File: config.mk
export PLATFORM = ihp-sg13g2
export DESIGN_NAME = state_dump_unit_flat
export DESIGN_NICKNAME = d
export VERILOG_FILES = /design/src/rtl/state_dump_unit_pkg.sv /design/src/rtl/state_dump_unit_if.sv /design/src/rtl/state_dump_unit.sv /design/src/flat_wrapper.sv
export SDC_FILE = /design/constraint.sdc
export NUM_CORES = 1
export LEC_CHECK = 0
export BUFFER_PORTS_ARGS = -buffer_cell sg13g2_buf_4
export CAP_MARGIN = 0
export CORE_UTILIZATION = 49
export CTS_CLUSTER_DIAMETER = 120
export DETAILED_ROUTE_END_ITERATION = 7
export MAX_ROUTING_LAYER = Metal4
export PLACE_DENSITY = 0.78
export SLEW_MARGIN = 0
export SYNTH_ARGS = -nofsm -noshare
export SYNTH_HDL_FRONTEND = slang
export SYNTH_SLANG_ARGS = --single-unit
File: constraint.sdc
create_clock -name clock -period 1.4 [get_ports clock]
set_clock_uncertainty 0.2 [all_clocks]
set_input_delay 0 -clock clock [delete_from_list [all_inputs] [get_ports clock]]
set_output_delay 0 -clock clock [all_outputs]
set_load 0.01 [all_outputs]
File: src/rtl/state_dump_unit_pkg.sv
// mips_dump_pkg: shared definitions for the processor state dump unit.
//   dump_state_e : FSM state encoding
//   DUMP_DATA_W  : default register / data-memory word width
//   SRC_REG/MEM  : out_src encoding of where a streamed word came from
package mips_dump_pkg;

  typedef enum logic [2:0] {
    ST_IDLE  = 3'd0,
    ST_HALT  = 3'd1,
    ST_REGS  = 3'd2,
    ST_MEM   = 3'd3,
    ST_FLUSH = 3'd4
  } dump_state_e;

  localparam int   DUMP_DATA_W = 16;
  localparam logic SRC_REG     = 1'b0;
  localparam logic SRC_MEM     = 1'b1;

endpackage

File: src/rtl/state_dump_unit_if.sv
// state_dump_unit_if: valid/ready output stream of the state dump unit.
//   out_valid : word present          out_ready : sink accepts the word
//   out_data  : dumped word           out_src   : 0 = register, 1 = memory
//   out_last  : final word of the dump
// Modports: master (dump unit side), slave (stream sink side).
interface state_dump_unit_if #(
  parameter int DATA_W = 16
) ();
  logic              out_valid;
  logic              out_ready;
  logic [DATA_W-1:0] out_data;
  logic              out_src;
  logic              out_last;

  modport master (output out_valid, output out_data, output out_src,
                  output out_last, input out_ready);
  modport slave  (input out_valid, input out_data, input out_src,
                  input out_last, output out_ready);
endinterface

File: src/rtl/state_dump_unit.sv
// state_dump_unit: freezes the processor, then streams every register
// followed by every data-memory word through a valid/ready stream.
// Ports:
//   clock, reset_n      : clock (rising edge), async active-low reset
//   start               : one-cycle dump request (ignored while busy)
//   halt_cpu, busy      : high in every state except IDLE
//   reg_rd_addr/data    : register-file read port (combinational data)
//   mem_rd_addr/data    : data-memory read port (combinational data)
//   o_stream            : output stream (state_dump_unit_if.master)
//   done                : one-cycle pulse when the final word is accepted
// Build option: define STATE_DUMP_CHECKSUM_EN to append a checksum word
// (sum mod 2^DATA_W of all dumped words, src = memory) carrying out_last.
//
// state | meaning
// IDLE  | waiting for start, processor running
// HALT  | one cycle to let the halted processor settle
// REGS  | streaming register file, index = register number
// MEM   | streaming data memory, index = word address
// FLUSH | waiting for the final word to be accepted
module state_dump_unit
  import mips_dump_pkg::*;
#(
  parameter int DATA_W     = DUMP_DATA_W,
  parameter int REG_COUNT  = 16,
  parameter int DMEM_DEPTH = 64,
  localparam int MEM_AW    = $clog2(DMEM_DEPTH)
) (
  input  logic              clock,
  input  logic              reset_n,
  input  logic              start,
  output logic              halt_cpu,
  output logic [3:0]        reg_rd_addr,
  input  logic [DATA_W-1:0] reg_rd_data,
  output logic [MEM_AW-1:0] mem_rd_addr,
  input  logic [DATA_W-1:0] mem_rd_data,
  state_dump_unit_if.master o_stream,
  output logic              busy,
  output logic              done
);

  localparam int IDX_W = (MEM_AW > 4) ? MEM_AW : 4;

  dump_state_e       r_state, w_next;
  logic [IDX_W-1:0]  r_idx;
  logic              r_valid;
  logic [DATA_W-1:0] r_data;
  logic              r_src;
  logic              r_last;
  logic              w_accept;
  logic              w_load;
  logic              w_reg_end;
  logic              w_mem_end;
`ifdef STATE_DUMP_CHECKSUM_EN
  logic [DATA_W-1:0] r_sum;
  logic              r_csum_loaded;
`endif

  assign w_accept  = r_valid && o_stream.out_ready;
  // Output register takes a new word when empty or when its word leaves.
  assign w_load    = ((r_state == ST_REGS) || (r_state == ST_MEM)) &&
                     (!r_valid || o_stream.out_ready);
  assign w_reg_end = (r_state == ST_REGS) && (r_idx == IDX_W'(REG_COUNT - 1));
  assign w_mem_end = (r_state == ST_MEM) && (r_idx == IDX_W'(DMEM_DEPTH - 1));

  always_ff @(posedge clock or negedge reset_n) begin
    if (!reset_n) r_state <= ST_IDLE;
    else          r_state <= w_next;
  end

  always_comb begin
    w_next = r_state;
    done   = 1'b0;
    case (r_state)
      ST_IDLE:  if (start) w_next = ST_HALT;
      ST_HALT:  w_next = ST_REGS;
      ST_REGS:  if (w_load && w_reg_end) w_next = ST_MEM;
      ST_MEM:   if (w_load && w_mem_end) w_next = ST_FLUSH;
      ST_FLUSH: begin
        // r_last is only ever set on the final word of the stream
        if (w_accept && r_last) begin
          w_next = ST_IDLE;
          done   = 1'b1;
        end
      end
      default:  w_next = ST_IDLE;
    endcase
  end

  always_ff @(posedge clock or negedge reset_n) begin
    if (!reset_n) begin
      r_idx   <= '0;
      r_valid <= 1'b0;
      r_data  <= '0;
      r_src   <= SRC_REG;
      r_last  <= 1'b0;
`ifdef STATE_DUMP_CHECKSUM_EN
      r_sum         <= '0;
      r_csum_loaded <= 1'b0;
`endif
    end else if (r_state == ST_HALT) begin
      r_idx <= '0;
`ifdef STATE_DUMP_CHECKSUM_EN
      r_sum         <= '0;
      r_csum_loaded <= 1'b0;
`endif
    end else if (w_load) begin
      r_valid <= 1'b1;
      r_data  <= (r_state == ST_REGS) ? reg_rd_data : mem_rd_data;
      r_src   <= (r_state == ST_REGS) ? SRC_REG : SRC_MEM;
`ifdef STATE_DUMP_CHECKSUM_EN
      r_last  <= 1'b0;
      r_sum   <= r_sum + ((r_state == ST_REGS) ? reg_rd_data : mem_rd_data);
`else
      r_last  <= w_mem_end;
`endif
      r_idx   <= (w_reg_end || w_mem_end) ? '0 : r_idx + IDX_W'(1);
    end else if (r_state == ST_FLUSH) begin
`ifdef STATE_DUMP_CHECKSUM_EN
      if (!r_csum_loaded && (!r_valid || o_stream.out_ready)) begin
        r_valid       <= 1'b1;
        r_data        <= r_sum;
        r_src         <= SRC_MEM;
        r_last        <= 1'b1;
        r_csum_loaded <= 1'b1;
      end else if (w_accept) begin
        r_valid <= 1'b0;
        r_last  <= 1'b0;
      end
`else
      if (w_accept) begin
        r_valid <= 1'b0;
        r_last  <= 1'b0;
      end
`endif
    end
  end

  assign halt_cpu           = (r_state != ST_IDLE);
  assign busy               = (r_state != ST_IDLE);
  assign reg_rd_addr        = r_idx[3:0];
  assign mem_rd_addr        = r_idx[MEM_AW-1:0];
  assign o_stream.out_valid = r_valid;
  assign o_stream.out_data  = r_data;
  assign o_stream.out_src   = r_src;
  assign o_stream.out_last  = r_last;

endmodule
File: src/flat_wrapper.sv
// flat-port wrapper written by rule: the top's interface ports become plain ports
module state_dump_unit_flat import mips_dump_pkg::*;
#(
  parameter int DATA_W     = DUMP_DATA_W,
  parameter int REG_COUNT  = 16,
  parameter int DMEM_DEPTH = 64,
  localparam int MEM_AW    = $clog2(DMEM_DEPTH)
)
  (clock, reset_n, start, halt_cpu, reg_rd_addr, reg_rd_data, mem_rd_addr, mem_rd_data, busy, done, o_stream_out_valid, o_stream_out_data, o_stream_out_src, o_stream_out_last, o_stream_out_ready);
  state_dump_unit_if #(.DATA_W(DATA_W)) o_stream_i ();
  input  logic clock;
  input  logic reset_n;
  input  logic start;
  output logic halt_cpu;
  output logic [3:0] reg_rd_addr;
  input  logic [DATA_W-1:0] reg_rd_data;
  output logic [MEM_AW-1:0] mem_rd_addr;
  input  logic [DATA_W-1:0] mem_rd_data;
  output logic busy;
  output logic done;
  output wire logic [$bits(o_stream_i.out_valid)-1:0] o_stream_out_valid;
  output wire logic [$bits(o_stream_i.out_data)-1:0] o_stream_out_data;
  output wire logic [$bits(o_stream_i.out_src)-1:0] o_stream_out_src;
  output wire logic [$bits(o_stream_i.out_last)-1:0] o_stream_out_last;
  input wire logic [$bits(o_stream_i.out_ready)-1:0] o_stream_out_ready;
  assign o_stream_out_valid = o_stream_i.out_valid;
  assign o_stream_out_data = o_stream_i.out_data;
  assign o_stream_out_src = o_stream_i.out_src;
  assign o_stream_out_last = o_stream_i.out_last;
  assign o_stream_i.out_ready = o_stream_out_ready;
  state_dump_unit #(.DATA_W(DATA_W), .REG_COUNT(REG_COUNT), .DMEM_DEPTH(DMEM_DEPTH)) u_core (.clock(clock), .reset_n(reset_n), .start(start), .halt_cpu(halt_cpu), .reg_rd_addr(reg_rd_addr), .reg_rd_data(reg_rd_data), .mem_rd_addr(mem_rd_addr), .mem_rd_data(mem_rd_data), .o_stream(o_stream_i), .busy(busy), .done(done));
endmodule
[Yosys cells after proc, flatten, opt, wreduce, memory -nomap -nowiden]
Index checks and enable logic that the tools add are counted.
Cells by class
  bitwise logic cells: 1
  $add $sub $neg: 1
  equal/unequal tests: 10
  multiplexer cells: 16
  reduce and logical (&&, ||, !) cells: 19
Operators by type and width (count)
  two-way mux 6 bit: 3
  two-way mux 16 bit: 1
  one-hot mux 3 bit (5 select lines): 1
  two-way mux 3 bit: 4
  logical AND 1 bit: 7
  two-way mux 1 bit: 7
  adder 6 x 1 -> 6 bit (second input constant): 1
  equality test 3 x 2 -> 1 bit (second input constant): 2
  equality test 6 x 4 -> 1 bit (second input constant): 1
  equality test 6 bit (second input constant): 1
  inequality test 2 bit (second input constant): 3
  nonzero test 2 bit: 3
  AND reduction 4 bit: 1
  equality test 3 x 1 -> 1 bit (second input constant): 1
  equality test 3 bit (second input constant): 1
  zero test 3 bit: 1
  logical OR 1 bit: 3
  AND reduction 3 bit: 1
  nonzero test 3 bit: 1
  inequality test 2 x 1 -> 1 bit (second input constant): 1
  AND reduction 2 bit: 1
  zero test 1 bit: 1
  inverter 1 bit: 1
Storage, ports and cells
  input bits: 36
  register bits after elaboration: 28

[Depth between registers and ports, before layout]
  depth in word-level cells: 6
  depth in mapped cells: 7
  gate-level depth less buffers: 4

[Worst setup path before layout]
No wires, ideal clock.
  path kind: register to register
  start: reg u_core.r_idx[0], in the netlist u_core.mem_rd_addr[0]
  end: reg u_core.r_last, in the netlist u_core.o_stream.out_last
  period minus slack after synthesis: 1150 ps
  buffers on the path: 0
  data arrival time: 831 ps
  path slack: 250 ps
  required time: 1081 ps
  cell stages (with the launch flop): 5
  cell sequence: dfrbpq_1 > and4_2 > and3_2 > and4_1 > nand2b_1
Between the ends
  longest elaborated chain between the ends: 3
RTL lines
  from (decl): line state_dump_unit.sv:44  | logic [IDX_W-1:0] r_idx;
  from (signal assigned): line state_dump_unit.sv:116  | r_idx <= (w_reg_end || w_mem_end) ? '0 : r_idx + IDX_W'(1);
  equality test 6 bit: line state_dump_unit.sv:63  | assign w_mem_end = (r_state == ST_MEM) && (r_idx == IDX_W'(DMEM_DEPTH - 1));
  logical AND 1 bit: line state_dump_unit.sv:63
  two-way mux 1 bit: line state_dump_unit.sv:106  | end else if (w_load) begin
  to (signal assigned): line state_dump_unit.sv:114  | r_last <= w_mem_end;
  to (decl): line state_dump_unit.sv:48  | logic r_last;
No other way between the ends.
A chain may end at the register's enable or synchronous reset.

[Final worst setup path]
  start: reg u_core.r_state[2]
  end: reg u_core.r_data[12], in the netlist u_core.o_stream.out_data[12]
Between the ends
  longest elaborated chain between the ends: 4
  elaborated cells on any way between the ends: 8
RTL lines
  from (decl): line state_dump_unit.sv:43  | dump_state_e r_state, w_next;
  from (signal assigned): line state_dump_unit.sv:67  | else r_state <= w_next;
  equality test 3 x 2 -> 1 bit (on tied branches): line state_dump_unit.sv:60, state_dump_unit.sv:108
  logical OR 1 bit: line state_dump_unit.sv:60  | assign w_load = ((r_state == ST_REGS) || (r_state == ST_MEM)) &&
  logical AND 1 bit: line state_dump_unit.sv:60
  AND reduction 2 bit (no line)
  to (signal assigned): line state_dump_unit.sv:108  | r_data <= (r_state == ST_REGS) ? reg_rd_data : mem_rd_data;
  to (decl): line state_dump_unit.sv:46  | logic [DATA_W-1:0] r_data;
Several ways; a longest one is shown, not always the timed one.

==> impl_metrics.env <==
export IMPL_critPathLaunchType="flop"
export IMPL_worstPathRequired_ns=1.26
export IMPL_synth_flop_cell="dfrbpq_1"
export IMPL_critical_path_class="reg -> reg"
export IMPL_wl_per_cell_um=27.9
export IMPL_fmax_mhz=750
export IMPL_cpMostUsedCell="o21ai_1"
export IMPL_vias_per_cell=6.09
export IMPL_rsz0062_at_grt="false"
export IMPL_regToRegSetupSlack_ns=0.07
export IMPL_first_pass_iters=4
export IMPL_synth_top_cells_by_count="37 x o21ai_1, 28 x dfrbpq_1, 23 x nand2_1"
export IMPL_path_clk_slew_ns=0.05
export IMPL_core_um2=5270
export IMPL_tightest_slew_ns=0.255
export IMPL_dp_hpwl_um=4950
export IMPL_worstPathMaxFanout=8
export IMPL_final_setup_viol_count=0
export IMPL_port_buffers=67
export IMPL_htree_levels=2
export IMPL_power_per_cell_area_nw_per_um2=514
export IMPL_worstPathCellList="nor2_1, and2_2, buf_2, o21ai_1, o21ai_1"
export IMPL_drc=0
export IMPL_synthCells=165
export IMPL_totalWireLength_um=7620
export IMPL_min_period_over_period_pct=95.3
export IMPL_via_count=1663
export IMPL_postCtsSetupBuffers=0
export IMPL_yosys_area_top_type_share_pct=51.2
export IMPL_cts_sinks=28
export IMPL_dieArea_um2=11900
export IMPL_synth_cell_type_count=27
export IMPL_fill_cells=193
export IMPL_whs_ns=0.0951
export IMPL_clk_latency_ns=0.20
export IMPL_grt_first_pass_wirelength_um=11600
export IMPL_grt_antenna_before_repair=0
export IMPL_yosys_area_top_type="dfrbpq_1"
export IMPL_clock_path_buffers=2
export IMPL_synth_seq_area_share_pct=51.2
export IMPL_yosysMostFrequentCell="o21ai_1"
export IMPL_syn_to_final_growth_pct=58.3
export IMPL_taps=0
export IMPL_grt_max_degree=9
export IMPL_grt_pass1_vias=1567
export IMPL_synth_area_um2=2680
export IMPL_cpPeakStageDelay_ns=0.26
export IMPL_hold_class="reg -> reg"
export IMPL_crit_slowest_cell="dfrbpq_1"
export IMPL_vdd_drop_max_v=0.00986
export IMPL_cts_root_buf="buf_4"
export IMPL_ys_warn_count=1
export IMPL_synthTopCellsByArea="dfrbpq_1 51%, o21ai_1 13%, nand2_1 6.2%"
export IMPL_drv_fanout=0
export IMPL_die_y_um=109
export IMPL_setup_tns_ns=0
export IMPL_io_pins=68
export IMPL_die_w_um=109
export IMPL_antenna_left=0
export IMPL_power_total_mw=2.18
export IMPL_crit_arrival_ns=1.20
export IMPL_drt_iter0_markers=122
export IMPL_rows=19
export IMPL_grt_overflow=0
export IMPL_status="completed"
export IMPL_antenna_cells=0
export IMPL_grtUsageTotal_pct=12.6
export IMPL_finalMaxSlewViolations=0
export IMPL_synthesis_nets=201
export IMPL_drive_gt1_share_pct=30.0
export IMPL_crit_path_end_kind="flop"
export IMPL_cts_tree="done"
export IMPL_synth_seq_cells=28
export IMPL_leakagePower_nw=112
export IMPL_relSlewSlack_pct=89.8
export IMPL_hold_viol_final=0
export IMPL_avgSynthCellArea_um2=16.2
export IMPL_finalCriticalPeriod_ns=1.33
export IMPL_nets=311
export IMPL_initial_core_util_pct=50.8
export IMPL_drv_cap=0
export IMPL_cts_inserted_buffers=5
export IMPL_gp_congestion=0.691
layout make-up:
class                           count  area [um^2]  area share [%]
Multi-Input combinational cell    118         1090            25.8
Timing Repair Buffer              119         1690            39.8
Inverter                            3         16.3           0.385
Sequential cell                    28         1370            32.4
Clock buffer                        5         72.6            1.71
through the flow:
stage / utilization (%) / instances / worst slack (ns) / cell area [um^2]
global placement: 68.0 / 233 / 0.113 / 3590
floorplan: - / 165 / 0.250 / 2680
detailed placement: 68.0 / 233 / 0.0221 / 3590
global route: 80.4 / 273 / 0.0129 / 4240
CTS: 80.2 / 273 / 0.0234 / 4230
finish: 80.4 / 273 / 0.0658 / 4240
power breakdown:
| group | switching (mW) | internal [mW] |
|---|---|---|
| registers | 0.0942 | 1.23 |
| logic | 0.208 | 0.350 |
| clock network | 0.164 | 0.132 |
| total | 0.466 | 1.71 |
kinds of logic (layout without fill, tap and decap cells):
logic type / Yosys count / in the layout / synth area share (%)
AO/OA/AOI/OAI: 43 / 43 / 14.8
flip-flops: 28 / 28 / 51.2
multiplexers: 1 / 1 / 0.745
AND/OR/NAND/NOR: 70 / 70 / 22.9
buffers and inverters: 19 / 127 / 8.20
XOR/XNOR: 4 / 4 / 2.17
placed cells by master, fill, tap and decap left out, types with 2 or more instances in the layout:
master         Yosys  layout
buf_4              2      74
o21ai_1           37      37
dlygate4sd3_1      0      35
dfrbpq_1          28      28
nand2_1           23      22
or2_1             16      16
buf_1              6      13
nor2_1             7       7
nand2b_1           5       5
nor3_1             4       4
a21oi_1            4       4
xor2_1             4       4
inv_1              3       3
nand3_1            3       3
nand4_1            2       2
nand3b_1           2       2
buf_2              4       2
state kept, by name (all words and copies together) (netlist names):
register	flops
u_core.r_state	3
u_core.o_stream.out_src	1
u_core.o_stream.out_data	16
u_core.o_stream.out_last	1
u_core.o_stream.out_valid	1
u_core.mem_rd_addr	6
worst max-delay path: cells and delay by family, from the launching register on:
kind            cells  cell delay, ns
buf+inv             1            0.15
compound gates      2            0.21
flops               1            0.26
simple gates        2            0.38
repair_timing:
| action | CTS | global route |
|---|---|---|
| endpoints found under the setup margin | 0 | 14 |
| hold buffers | 35 | 0 |
| gates resized for setup | 0 | 3 |
| endpoints found under the hold margin | 24 | 0 |
final timing paths:
path                                               from                            to  cells after the start
min in group asynchronous                       reset_n         u_core.mem_rd_addr[5]                      2
hold reg to reg            u_core.o_stream.out_data[14]  u_core.o_stream.out_data[14]                      2
max in group asynchronous                       reset_n         u_core.mem_rd_addr[3]                      3
hold / removal             u_core.o_stream.out_data[14]  u_core.o_stream.out_data[14]                      2
setup / recovery                      u_core.r_state[2]  u_core.o_stream.out_data[12]                      5
setup reg to reg                      u_core.r_state[2]  u_core.o_stream.out_data[12]                      5
layer usage:
metal / up-vias / share of wire (%) / wire, um / GRT usage (%)
Metal5: - / 0 / 0 / -
Metal3: 95 / 31 / 2350 / 9.33
Metal1: 788 / - / - / -
Metal4: 0 / 8.8 / 667 / 1.50
Metal2: 780 / 60 / 4600 / 28.2
No activity file was read; power rests on OpenSTA's default activity.
